File: src/rtl/freq_gen.sv
// freq_gen: programmable 50% square-wave generator with an iterative half-period divider.
// Defining FREQ_GEN_PULSE_EN adds a one-cycle Pulse output on every Fout rise.
module freq_gen #(
    parameter int unsigned CLK_HZ = 100_000_000,
    parameter int unsigned FW     = 16
) (
    input  logic          Clk,
    input  logic          Rst,
    input  logic [FW-1:0] Freq,
    input  logic          Load,
    output logic          Ready,
    output logic          Fout,
`ifdef FREQ_GEN_PULSE_EN
    output logic          Pulse,
`endif
    output logic [FW-1:0] Active
);
    typedef enum logic [1:0] {IDLE, DIV, COMMIT} state_t;
    localparam logic [31:0] HALF = 32'(CLK_HZ / 2);

    state_t        state_q;
    logic [FW-1:0] req_q, rem_q, rem_d, pend_freq_q, active_q, active_d;
    logic [31:0]   quo_q, quo_d, pend_hp_q, hp_q, hp_d, cnt_q, cnt_d;
    logic [4:0]    it_q;
    logic [FW:0]   trial;
    logic          ge, pend_q, fout_q, fout_d, wrap, take;

    // quo_q starts as the dividend and shifts quotient bits in from the right
    always_comb begin
        trial    = {rem_q, quo_q[31]};
        ge       = trial >= {1'b0, req_q};
        rem_d    = ge ? FW'(trial - {1'b0, req_q}) : trial[FW-1:0];
        quo_d    = {quo_q[30:0], ge};
        wrap     = hp_q != 32'd0 && cnt_q == hp_q - 32'd1;
        take     = pend_q && (hp_q == 32'd0 || wrap);
        hp_d     = take ? pend_hp_q : hp_q;
        active_d = take ? pend_freq_q : active_q;
        cnt_d    = (hp_q == 32'd0 || wrap) ? 32'd0 : cnt_q + 32'd1;
        fout_d   = (hp_q == 32'd0 || (wrap && hp_d == 32'd0)) ? 1'b0 : wrap ? ~fout_q : fout_q;
    end

    always_ff @(posedge Clk or posedge Rst) begin
        if (Rst) begin
            state_q     <= IDLE;
            req_q       <= '0;
            rem_q       <= '0;
            quo_q       <= '0;
            it_q        <= '0;
            pend_q      <= 1'b0;
            pend_hp_q   <= '0;
            pend_freq_q <= '0;
            hp_q        <= '0;
            cnt_q       <= '0;
            fout_q      <= 1'b0;
            active_q    <= '0;
        end else begin
            case (state_q)
                IDLE: if (Load) begin
                    state_q <= DIV;
                    req_q   <= Freq;
                    it_q    <= '0;
                    quo_q   <= HALF;
                    rem_q   <= '0;
                end
                DIV: begin
                    quo_q <= quo_d;
                    rem_q <= rem_d;
                    it_q  <= it_q + 5'd1;
                    if (it_q == 5'd31) state_q <= COMMIT;
                end
                default: begin
                    state_q     <= IDLE;
                    pend_hp_q   <= req_q == '0 ? 32'd0 : quo_q;
                    pend_freq_q <= req_q;
                end
            endcase
            // a fresh commit wins over consumption of the older pending value
            pend_q   <= state_q == COMMIT || (pend_q && !take);
            hp_q     <= hp_d;
            cnt_q    <= cnt_d;
            fout_q   <= fout_d;
            active_q <= active_d;
        end
    end

`ifdef FREQ_GEN_PULSE_EN
    logic pulse_q;
    always_ff @(posedge Clk or posedge Rst) begin
        if (Rst) pulse_q <= 1'b0;
        else     pulse_q <= fout_d & ~fout_q;
    end
    assign Pulse = pulse_q;
`endif

    assign Ready  = state_q == IDLE;
    assign Fout   = fout_q;
    assign Active = active_q;
endmodule
File: config.mk
export PLATFORM = ihp-sg13g2
export DESIGN_NAME = freq_gen
export DESIGN_NICKNAME = d
export VERILOG_FILES = /design/src/rtl/freq_gen.sv
export SDC_FILE = /design/constraint.sdc
export NUM_CORES = 1
export LEC_CHECK = 0
export ABC_AREA = 1
export BUFFER_PORTS_ARGS = -buffer_cell sg13g2_buf_4
export CORE_UTILIZATION = 50
export DETAILED_ROUTE_END_ITERATION = 8
export PLACE_DENSITY = 0.69
export SLEW_MARGIN = 20
export SYNTH_ARGS = -nofsm -noshare
export SYNTH_HDL_FRONTEND = slang
export SYNTH_SLANG_ARGS = --single-unit
File: constraint.sdc
create_clock -name Clk -period 5.45 [get_ports Clk]
set_clock_uncertainty 0.2 [all_clocks]
set_input_delay 1.09 -clock Clk [delete_from_list [all_inputs] [get_ports Clk]]
set_output_delay 1.09 -clock Clk [all_outputs]
set_load 0.05 [all_outputs]
; ---- After elaboration in Yosys (flattened, before gate mapping)
; Index checks and enable logic that the tools add are counted.
[word_totals]
register_bits = 201
inputBits = 19
output_inout_bits = 18
word_cells = 58
[classes]
addsub = 4
magnitude_cmp = 1
n_eq_ne = 6
n_mux = 15
n_bitwise = 1
n_reduce_logical = 19
[op_table]
columns = cell, n
row1 = two-way mux 32 bit, 4
row2 = logical NOT 32 bit, 2
row3 = one-hot mux 32 bit (2 select lines), 1
row4 = adder 32 x 1 -> 32 bit (second input constant), 1
row5 = equality test 32 bit, 1
row6 = two-way mux 16 bit, 2
row7 = one-hot mux 16 bit (2 select lines), 1
row8 = nonzero test 32 bit, 1
row9 = subtractor 32 x 1 -> 32 bit (second input constant), 1
row10 = greater-or-equal comparator 17 x 16 -> 1 bit, 1
row11 = logical NOT 16 bit, 1
row12 = subtractor 16 bit, 1
row13 = one-hot mux 5 bit (2 select lines), 1
row14 = AND reduction 2 bit, 3
row15 = adder 5 x 1 -> 5 bit (second input constant), 1
row16 = equality test 5 bit (second input constant), 1
row17 = two-way mux 5 bit, 1
row18 = logical AND 1 bit, 4
row19 = two-way mux 2 bit, 2
row20 = inequality test 2 bit (second input constant), 2
row21 = one-hot mux 2 bit (2 select lines), 1
row22 = nonzero test 2 bit, 2
row23 = logical OR 1 bit, 3
row24 = equality test 2 x 1 -> 1 bit (second input constant), 1
row25 = 6 further kinds, 7

; ---- Logic depth before layout (Yosys ltp)
; Gate-level depths: netlist (run 1).
[logic_depth]
depth_word = 10
depth_mapped = 32
ltp_nobuf = 30

; ---- Worst setup path before layout (run 1)
; No wires, ideal clock.
[synth_timing]
path_type = register to register
startpoint = register hp_q[1]
endpoint = register fout_q (netlist: Fout)
setup_ps = 119
arrival_ps = 2464
required_ps = 5131
setup_slack_ps = 2667
path_stages_with_launch = 29
path_buffers = 5
synth_period_minus_slack_ps = 2783
path_cell_list = dfrbpq_1 > nor2_2 > nand4_1 > buf_4 > nor3_2 > nand4_1 > buf_4 > nor3_2 > nand3_1 > inv_4 > nand4_1 > nand2_1 > nand2_1 > nand2_1 > nor2b_1 > nand4_1 > nand2_2 > buf_8 > nand2_2 > buf_4 > buf_8 > o21ai_1 > nand2_1 > nor2_2 > nand2_1 > nor2_2 > nand2_2 > nand2_2 > nand2_2
[synth_via]
elab_chain_len = 10
word_cells_on_any_way = 13
cone_classes = 1 x add/sub / 1 x eq/ne / 2 x mux / 9 x reduce/logical
[synth_lines]
columns = item, line
row1 = start: declaration, 23  ; logic [31:0] quo_q, quo_d, pend_hp_q, hp_q, hp_d, cnt_q, cnt_d;
row2 = start signal: assignment, 79  ; hp_q <= hp_d;
row3 = subtractor 32 x 1 -> 32 bit, 34  ; wrap = hp_q != 32'd0 && cnt_q == hp_q - 32'd1;
row4 = equality test 32 bit, 34
row5 = logical AND 1 bit, 34
row6 = logical OR 1 bit, 35  ; take = pend_q && (hp_q == 32'd0 || wrap);
row7 = logical AND 1 bit, 35
row8 = two-way mux 32 bit, 36  ; hp_d = take ? pend_hp_q : hp_q;
row9 = logical NOT 32 bit, 39  ; fout_d = (hp_q == 32'd0 || (wrap && hp_d == 32'd0)) ? 1'b0 : wrap ? ~fout_q : fout_q;
row10 = logical AND 1 bit, 39
row11 = logical OR 1 bit, 39
row12 = two-way mux 1 bit / nonzero test 2 bit (equally long branches), -
row13 = end signal: assignment, 81  ; fout_q <= fout_d;
row14 = end: declaration, 26  ; logic ge, pend_q, fout_q, fout_d, wrap, take;
; Parallel ways exist; a longest one is shown, timed or not.
; A chain may end at the register's enable or synchronous reset.

; ---- Worst setup path in the final report (run 1)
; Same ends and word-level chain as after synthesis.

==> results.json, run 1 <==
{
  "global_route.overflow_total": 0,
  "synth.avg_cell_area_um2": 14.4,
  "synth_flop_cell": "sg13g2_dfrbpq_1",
  "critical_path.max_fanout": 8,
  "final-max-slew-violation-count": 0,
  "max_freq_ghz": 0.275,
  "cts-htree-levels": 2,
  "ys_ff_latch": 201,
  "place_worst_setup_slack_ns": 1.79,
  "routed_wirelength_normalized_by_instance_count_um": 20.8,
  "postSynthNetCount": 1323,
  "final_cell_area_um2": 21000,
  "power_per_cell_area_nw_per_um2": 232,
  "floorplan.rows": 50,
  "clk_pin_slew_worst_paths_ns": 0.03,
  "num_tap_cells": 0,
  "drv_fanout": 0,
  "timing.max_slew.rel_slack_pct": 83.8,
  "layout-drive-gt1-share_pct": 7.42,
  "synth.lib_cells_used.distinct": 33,
  "synth-seq-area-share_pct": 52.3,
  "peakVddDrop_mv": 5.61,
  "grt_first_pass_wirelength_um": 48400,
  "drv_cap": 0,
  "p_leak_nw": 1090,
  "layout.area.seq_um2": 9850,
  "multiInputGateArea_um2": 7400,
  "detail_route.wirelength_um": 29400,
  "worst_slew_pin_slew_ns": 0.406,
  "finalCriticalPeriod_ns": 3.64,
  "route.antenna.remaining_nets": 0,
  "port_buffers": 36,
  "insertedDiodeCount": 0,
  "dr.first_iter.drc_count": 320,
  "antenna_found_initial": 0,
  "cp_data_arrival_time_ns": 3.63,
  "cts_tree": "built",
  "hold_class": "reg2reg",
  "rsz0062_at_grt": "false",
  "post-synth-top-area-fraction_pct": 52.3,
  "layout.filler_cells": 1974,
  "drt_drc_violations_left": 0,
  "detailed_place.area_um2": 19600,
  "ys_warn_count": 1,
  "min_period_over_period_pct": 66.8,
  "holdPathStages": 2,
  "clkLatencyLatePin_ns": 0.30,
  "dieWidth_um": 229,
  "die_height_um": 229,
  "synthCells": 1304,
  "place_hpwl_um": 23200,
  "synthTopCellsByArea": "sg13g2_dfrbpq_1, sg13g2_nand2_1, sg13g2_o21ai_1, sg13g2_inv_1, sg13g2_nand3_1",
  "initial_utilization_pct": 51.5,
  "layout_setup_ws_ns": 1.81,
  "placeableCoreArea_um2": 36600,
  "yosys.area.top_type": "sg13g2_dfrbpq_1",
  "cts_made_buffers": 31,
  "grt_max_degree": 9,
  "worst-setup-path-type": "reg2reg",
  "clock-root-buffer": "sg13g2_buf_8",
  "timing.final.hold_violations": 0,
  "setup-violations-final": 0,
  "die_area_um2": 52400,
  "vias_per_cell": 5.74,
  "vias": 8121,
  "detailedRoute.firstPassIterationCount": 4,
  "rr_worst_depth": 26,
  "cts_resized": 0,
  "worst_ep_required_time_ns": 5.44,
  "areaGrowthSynthToFinish_pct": 11.7,
  "clock-sinks": 201,
  "postCtsSetupRepairBufs": 0,
  "total_negative_slack_for_setup_checks_ns": 0,
  "finalNetCount": 1432,
  "setup.worst_path.start_class": "register",
  "synth.most_common_cell": "sg13g2_nand2_1",
  "io_pins": 37,
  "setup.worst_path.end_class": "register",
  "total_routing_usage_reported_by_global_routing_pct": 7.59,
  "outcome": "finished, final reports clean",
  "max-clock-path-buffers": 3,
  "number_of_global_route_vias_before_repair": 8197,
  "postCtsHoldBufs": 0,
  "yosys-top-cells-count": "sg13g2_nand2_1, sg13g2_inv_1, sg13g2_dfrbpq_1",
  "netlist_area_um2": 18800,
  "finalWeightedCongestion": 0.490
}
stage by stage:
step	std cells	power, W	hold slack, ns	utilization [%]
3_5_place_dp	1380	0.00365	0.0760	53.5
2_1_floorplan	1304	0.00339	0.0619	-
3_3_place_gp	1380	0.00362	0.0733	53.5
4_1_cts	1415	0.00491	0.0844	57.5
6_report	1415	0.00488	0.0880	57.5
5_1_grt	1415	0.00513	0.101	57.5
flip-flops by register name, indices dropped and copies added (netlist names), 2 cells and up:
name	count
pend_hp_q	32
rem_q	16
Active	16
cnt_q	32
quo_q	32
req_q	16
pend_freq_q	16
hp_q	32
state_q	2
it_q	5
routing by layer:
metal,part of all wire [%],routed length [um],vias to the layer above,track usage [%]
Metal4,2.2,653,0,0.209
Metal1,-,-,4521,-
Metal3,44,13000,114,12.5
Metal5,0,0,-,0
Metal2,53,15700,3486,18.2
worst max-delay path, stage by stage, from the launching register on:
cell and delay (ns):
sg13g2_dfrbpq_1 0.21, sg13g2_nor2_2 0.09, sg13g2_nand4_1 0.24, sg13g2_nor3_2 0.25
sg13g2_nand4_1 0.30, sg13g2_nor3_2 0.19, sg13g2_nand3_1 0.25, sg13g2_inv_4 0.07
sg13g2_nand2_2 0.05, sg13g2_nand2_1 0.06, sg13g2_xnor2_1 0.10, sg13g2_nand2_1 0.08
sg13g2_nor3_1 0.14, sg13g2_nand4_1 0.14, sg13g2_nand2_2 0.08, sg13g2_buf_1 0.16
sg13g2_buf_1 0.18, sg13g2_buf_1 0.18, sg13g2_nand3_1 0.10, sg13g2_nand2_1 0.06
sg13g2_nand2_1 0.06, sg13g2_nor2_1 0.07, sg13g2_nand2_1 0.05, sg13g2_nor2_1 0.07
sg13g2_nand2_2 0.07, sg13g2_nand2_2 0.04, sg13g2_nand2_2 0.03
kinds of logic after synthesis:
| group | Yosys count | share of synthesized area, % |
|---|---|---|
| AOI/OAI and AO/OA | 170 | 8.42 |
| xor gates and xnor gates | 34 | 2.62 |
| DFF | 201 | 52.3 |
| buffers and inverters | 258 | 8.34 |
| muxes | 4 | 0.386 |
| and+or+nand+nor | 637 | 27.9 |
path summary, 6_finish.rpt:
path / from / endpoint / slack (ns)
max in group asynchronous: Rst / Active[4]$_DFFE_PP0P_ / 2.87
min: it_q[4]$_DFFE_PP0P_ / it_q[4]$_DFFE_PP0P_ / 0.09
max reg2reg: hp_q[1]$_DFF_PP0_ / Fout$_DFFE_PP0P_ / 1.81
min reg2reg: it_q[4]$_DFFE_PP0P_ / it_q[4]$_DFFE_PP0P_ / 0.09
min in group asynchronous: Rst / pend_hp_q[31]$_DFFE_PP0N_ / 0.97
max: hp_q[1]$_DFF_PP0_ / Fout$_DFFE_PP0P_ / 1.81
power by group:
part / total, W / switching (W) / internal (W)
logic: 0.000972 / 0.000611 / 0.000361
clock network: 0.00126 / 0.000420 / 0.000836
registers: 0.00266 / 0.000153 / 0.00250
total: 0.00488 / 0.00118 / 0.00370
placed cells by master, fill, tap and decap left out, types with 2 or more instances in the layout:
cell type / Yosys / routed
sg13g2_and2_1: 4 / 4
sg13g2_nand2_2: 14 / 14
sg13g2_nand3b_1: 7 / 7
sg13g2_a21oi_1: 21 / 21
sg13g2_nand3_1: 100 / 100
sg13g2_mux2_1: 4 / 4
sg13g2_nand4_1: 18 / 18
sg13g2_inv_1: 202 / 203
sg13g2_a221oi_1: 4 / 4
sg13g2_xor2_1: 6 / 6
sg13g2_nand2_1: 304 / 304
sg13g2_dfrbpq_1: 201 / 201
sg13g2_nor3_2: 8 / 8
sg13g2_buf_8: 2 / 5
sg13g2_buf_4: 3 / 36
sg13g2_nor2b_2: 2 / 2
sg13g2_xnor2_1: 28 / 28
sg13g2_a22oi_1: 9 / 9
sg13g2_buf_1: 46 / 94
sg13g2_nor2_2: 7 / 7
sg13g2_nor2b_1: 5 / 5
sg13g2_nor2_1: 98 / 98
sg13g2_buf_16: 0 / 29
sg13g2_nor3_1: 34 / 34
sg13g2_o21ai_1: 135 / 135
sg13g2_nand2b_1: 23 / 23
sg13g2_nor4_1: 10 / 10
layout make-up:
type                    instances  area share, %
clock buffers                  34           6.82
multi-input cells             845           35.2
inverters                     204           5.32
repair buffers                130           5.74
clock inverters                 1         0.0259
flip-flops and latches        201           46.9
Note: power is estimated with default switching activity, not from simulation.
==> inputs of run 2 (changes only) <==
Settings changed: PLACE_DENSITY 0.69 to 0.72.
Clock period 5.45 ns to 3.11 ns, I/O delays scaled along.
==> run 2 against run 1 <==
  * First-iteration DRC count is 7.5% higher
  * Sequential share of layout area is 1.5 points lower
  * Critical path depth stayed put
  * Core utilization is 2.0 points higher
  * Critical endpoint unchanged
  * Power is 76% higher
  * Setup slack worse by 1.7 ns
  * Global-route usage is 0.30 points higher
  * Die area stayed put
  * Non-clock buffer count is 61 higher
==> results.json, run 2 (same netlist as run 1, synthesis figures left out) <==
{
  "worst_slew_pin_slew_ns": 0.411,
  "clock-sinks": 201,
  "total_routing_usage_reported_by_global_routing_pct": 7.89,
  "die_height_um": 229,
  "postLayoutCoreUtil_pct": 59.4,
  "detailedRoute.firstPassIterationCount": 5,
  "vias": 8548,
  "setup-violations-final": 0,
  "number_of_global_route_vias_before_repair": 8502,
  "multiInputGateArea_um2": 7490,
  "grt_max_degree": 9,
  "outcome": "finished, final reports clean",
  "worst_ep_required_time_ns": 3.10,
  "max-clock-path-buffers": 3,
  "dr.first_iter.drc_count": 344,
  "final-max-slew-violation-count": 0,
  "die_area_um2": 52400,
  "drt_drc_violations_left": 0,
  "p_leak_nw": 1050,
  "global_route.overflow_total": 0,
  "timing.final.hold_violations": 0,
  "antenna_found_initial": 0,
  "detail_route.wirelength_um": 31200,
  "min_period_over_period_pct": 97.6,
  "rr_worst_depth": 26,
  "clkLatencyLatePin_ns": 0.30,
  "drv_cap": 0,
  "num_tap_cells": 0,
  "setup.worst_path.end_class": "register",
  "routed_wirelength_normalized_by_instance_count_um": 21.1,
  "peakVddDrop_mv": 7.50,
  "place_hpwl_um": 23700,
  "cts_tree": "built",
  "setup.worst_path.start_class": "register",
  "layout.filler_cells": 1961,
  "vias_per_cell": 5.79,
  "power_per_cell_area_nw_per_um2": 396,
  "dieWidth_um": 229,
  "areaGrowthSynthToFinish_pct": 15.4,
  "finalWeightedCongestion": 0.464,
  "drv_fanout": 0,
  "cts_made_buffers": 31,
  "layout.area.seq_um2": 9850,
  "finalCriticalPeriod_ns": 3.04,
  "io_pins": 37,
  "route.antenna.remaining_nets": 0,
  "postCtsHoldBufs": 0,
  "clock-root-buffer": "sg13g2_buf_8",
  "hold_class": "reg2reg",
  "clk_pin_slew_worst_paths_ns": 0.03,
  "layout-drive-gt1-share_pct": 11.0,
  "grt_first_pass_wirelength_um": 50500,
  "placeableCoreArea_um2": 36600,
  "critical_path.max_fanout": 4,
  "floorplan.rows": 50,
  "cts-htree-levels": 2,
  "finalNetCount": 1493,
  "final_common_cell": "sg13g2_nand2_1",
  "port_buffers": 36,
  "max_freq_ghz": 0.329,
  "holdPathStages": 1,
  "timing.max_slew.rel_slack_pct": 83.6,
  "worst-setup-path-type": "reg2reg",
  "cp_data_arrival_time_ns": 3.03,
  "insertedDiodeCount": 0,
  "finalHoldWorstSlack_ns": 0.0788,
  "total_negative_slack_for_setup_checks_ns": 0,
  "initial_utilization_pct": 51.5,
  "most-common-layout-cells": "sg13g2_nand2_1, sg13g2_inv_1, sg13g2_dfrbpq_1"
}
==> run 2: changes by cell type in the layout (fill, tap and decap cells not counted), sizes merged <==
cell,change
buf,+61
==> run 2: area by class of cell <==
type	count	share of cell area [%]
clock buffers	34	6.60
clock inverters	1	0.0251
inverters	204	5.19
multi-input cells	845	34.5
flip-flops and latches	201	45.4
repair buffers	191	8.32
==> run 2: critical path, cell delays in order (launching register included) <==
cell and delay (ns):
sg13g2_dfrbpq_2 0.20, sg13g2_nor2_2 0.07, sg13g2_nand4_1 0.18, sg13g2_nor3_2 0.17, sg13g2_nand4_1 0.14, sg13g2_buf_2 0.13
sg13g2_nor3_2 0.08, sg13g2_nand3_1 0.11, sg13g2_buf_4 0.11, sg13g2_inv_4 0.03, sg13g2_nand4_1 0.15, sg13g2_nand3b_1 0.10
sg13g2_nand2_1 0.07, sg13g2_nor2_1 0.12, sg13g2_nand4_1 0.17, sg13g2_nand2_2 0.08, sg13g2_nand2_2 0.06, sg13g2_buf_8 0.09
sg13g2_buf_1 0.07, sg13g2_o21ai_1 0.12, sg13g2_nand2_1 0.11, sg13g2_nor2_2 0.07, sg13g2_nand2_2 0.06, sg13g2_nor2_2 0.09
sg13g2_nand2_2 0.06, sg13g2_nand2_2 0.03, sg13g2_nand2_2 0.03
==> run 2: stage by stage <==
step                      cell area [um2]  setup slack [ns]  cells  total power (W)
after CTS                           21200            0.0183   1437          0.00863
after global placement              19800             0.155   1402          0.00634
after global routing                21700            -0.170   1476          0.00902
after detailed placement            19800            0.0352   1402          0.00641
final                               21700            0.0735   1476          0.00861
after floorplan                     18800             0.327   1304          0.00592
==> run 2: what timing repair did <==
action / in CTS / in global routing
resized for setup: 0 / 52
setup buffers: 0 / 39
endpoints found under the setup margin: 0 / 74
==> run 2: worst paths after layout <==
| kind | start | endpoint | slack, ns |
|---|---|---|---|
| worst max-delay path | hp_q[1]$_DFF_PP0_ | Fout$_DFFE_PP0P_ | 0.07 |
| worst min-delay path | cnt_q[0]$_DFF_PP0_ | cnt_q[0]$_DFF_PP0_ | 0.08 |
| worst max register to register | hp_q[1]$_DFF_PP0_ | Fout$_DFFE_PP0P_ | 0.07 |
| worst min register to register | cnt_q[0]$_DFF_PP0_ | cnt_q[0]$_DFF_PP0_ | 0.08 |
| max in group asynchronous | Rst | cnt_q[0]$_DFF_PP0_ | 1.54 |
| min in group asynchronous | Rst | it_q[1]$_DFFE_PP0P_ | 0.37 |
==> run 2: where the power goes <==
part / internal [W] / switching [W] / total, W
combinational: 0.000646 / 0.00111 / 0.00176
clock: 0.00146 / 0.000746 / 0.00221
sequential: 0.00439 / 0.000255 / 0.00464
total: 0.00650 / 0.00211 / 0.00861
==> run 2: metal layers <==
metal / wire length [um] / part of all wire (%) / GRT usage, % / vias to the layer above
Metal1: - / - / - / 4645
Metal2: 16900 / 54 / 19.2 / 3764
Metal3: 13600 / 44 / 12.9 / 139
Metal4: 653 / 2.1 / 0 / 0
Metal5: 0 / 0 / 0 / -
==> inputs of run 3 (changes only) <==
Settings changed: GPL_TIMING_DRIVEN from default to 0.
==> run 3 against run 2 <==
  * The run now ends with negative setup slack unresolved
  * Core utilization up 1.8 points
  * Hold slack worse by 0.010 ns
  * Maximum frequency fell by 7.4%
  * Final cell count is 2.2% higher
  * Count of clock-buffer cells in the layout stayed put
  * Sequential share of layout area down 1.3 points
  * Clock power about the same
  * Setup slack lost 0.24 ns
  * Power up 1.7%
  * Critical endpoint unchanged
  * Largest cell class unchanged
  * Largest power group unchanged
  * Highest routed layer unchanged
==> results.json, run 3 (same netlist as run 1, synthesis figures left out) <==
{
  "metal3RoutedLength_um": 14500,
  "clock-root-buffer": "sg13g2_buf_8",
  "drt_drc_violations_left": 0,
  "place_hpwl_um": 26600,
  "insertedDiodeCount": 0,
  "rsz0062_at_grt": "true",
  "hold_path_origin": "cnt_q[0]$_DFF_PP0_",
  "io_pins": 37,
  "grt_first_pass_wirelength_um": 55500,
  "worst-setup-path-type": "reg2reg",
  "multiInputGateArea_um2": 7530,
  "clk_pin_slew_worst_paths_ns": 0.03,
  "vias": 8895,
  "detailedRoute.firstPassIterationCount": 4,
  "most-common-layout-cells": "sg13g2_nand2_1, sg13g2_inv_1, sg13g2_dfrbpq_1",
  "cts-htree-levels": 2,
  "p_leak_nw": 1030,
  "setup.worst_path.end_class": "register",
  "placeableCoreArea_um2": 36600,
  "worst_slew_pin_slew_ns": 0.332,
  "die_height_um": 229,
  "max_freq_ghz": 0.305,
  "floorplan.rows": 50,
  "hold_class": "reg2reg",
  "setup.worst_path.start_class": "register",
  "peakVddDrop_mv": 8.74,
  "dieWidth_um": 229,
  "outcome": "finished with violations",
  "clock-sinks": 201,
  "detail_route.wirelength_um": 35600,
  "initial_utilization_pct": 51.5,
  "critical-path-top-delay-family": "simple AND/OR/NAND/NOR gates",
  "failed_checks": "negative setup slack",
  "port_buffers": 36,
  "crit_path_start": "hp_q[2]$_DFF_PP0_",
  "finalCriticalPeriod_ns": 3.28,
  "metal2_length_um": 19700,
  "worst_ep_required_time_ns": 3.10,
  "clkLatencyLatePin_ns": 0.30,
  "routed_wirelength_normalized_by_instance_count_um": 23.6,
  "layout.filler_cells": 1895,
  "finalNetCount": 1526,
  "timing.max_slew.rel_slack_pct": 86.8,
  "route.antenna.remaining_nets": 0,
  "worstReg2RegStart": "hp_q[2]$_DFF_PP0_",
  "max-clock-path-buffers": 3,
  "grt_max_degree": 9,
  "dr.first_iter.drc_count": 459,
  "total_routing_usage_reported_by_global_routing_pct": 8.90,
  "layout.area.seq_um2": 9860,
  "cts_tree": "built",
  "crit_path_frequent_cell": "sg13g2_nand2_2",
  "finalWeightedCongestion": 0.489,
  "cp_num_buf_inv": 9,
  "dr.max_layer_used": "Metal4",
  "final_cell_area_um2": 22400,
  "vias_per_cell": 5.89,
  "crit_path_max_incr_delay_ns": 0.18,
  "min_period_over_period_pct": 105,
  "drv_cap": 0,
  "num_tap_cells": 0,
  "cp_data_arrival_time_ns": 3.27,
  "die_area_um2": 52400,
  "antenna_found_initial": 0,
  "cts_made_buffers": 31,
  "detailed_place.area_um2": 19900,
  "final-max-slew-violation-count": 0,
  "layout_setup_ws_ns": -0.169,
  "setup-violations-final": 17,
  "global_route.overflow_total": 0,
  "drv_fanout": 0,
  "power_per_cell_area_nw_per_um2": 392,
  "layout-drive-gt1-share_pct": 12.6,
  "place_worst_setup_slack_ns": -0.582,
  "detailroute.wirelength.metal4_um": 1420,
  "final_common_cell": "sg13g2_nand2_1",
  "cp_slowest_cell": "sg13g2_dfrbpq_1",
  "areaGrowthSynthToFinish_pct": 18.9,
  "postCtsHoldBufs": 0,
  "timing.final.hold_violations": 0,
  "critical_path.max_fanout": 5,
  "number_of_global_route_vias_before_repair": 8740
}
## run 3: metrics by stage
stage | hold slack (ns) | std cells | power [W] | util, % | TNS, ns
after floorplan | 0.0619 | 1304 | 0.00592 | - | 0
after global placement | 0.0720 | 1340 | 0.00636 | 52.9 | -66.04
after detailed placement | 0.0790 | 1421 | 0.00652 | 54.5 | -11.71
after CTS | 0.0832 | 1492 | 0.00873 | 59.8 | -0.408
after global routing | 0.0873 | 1509 | 0.00915 | 61.2 | -8.23
final | 0.0683 | 1509 | 0.00876 | 61.2 | -1.37
## run 3: layout make-up
type                    count  share of cell area (%)
plain buffers              51                    2.45
clock buffers              34                    6.41
clock inverters             1                  0.0243
inverters                 204                    5.03
multi-input cells         845                    33.7
flip-flops and latches    201                    44.1
repair buffers            173                    8.35
## run 3: repair_timing
action,CTS,global route
endpoints found under the setup margin,51,92
pin swaps,21,20
gates resized for setup,40,65
setup buffers,40,21
## run 3: worst paths after layout
path                                          endpoint  slack (ns)  cells past startpoint
setup reg to reg                      Fout$_DFFE_PP0P_       -0.17                     31
hold reg to reg                     cnt_q[0]$_DFF_PP0_        0.07                      1
setup / recovery                      Fout$_DFFE_PP0P_       -0.17                     31
hold / removal                      cnt_q[0]$_DFF_PP0_        0.07                      1
max in group asynchronous  pend_freq_q[12]$_DFFE_PP0N_        1.19                      7
min in group asynchronous        quo_q[21]$_DFFE_PP0P_        0.67                      4
## run 3: metal layers
metal,vias to the layer above,GRT usage [%]
Metal1,4707,-
Metal2,3980,22.9
Metal4,0,0.501
Metal5,-,0
Metal3,208,13.2
## run 3: worst register-to-register path, delay by kind of cell (launching register included)
kind	cells	stage delay, ns
simple gates	22	2.06
buf+inv	9	0.74
flops	1	0.18
## run 3: power breakdown
part	total (W)	internal [W]	switching (W)
Sequential	0.00465	0.00439	0.000262
Clock	0.00220	0.00146	0.000738
Combinational	0.00190	0.000693	0.00121
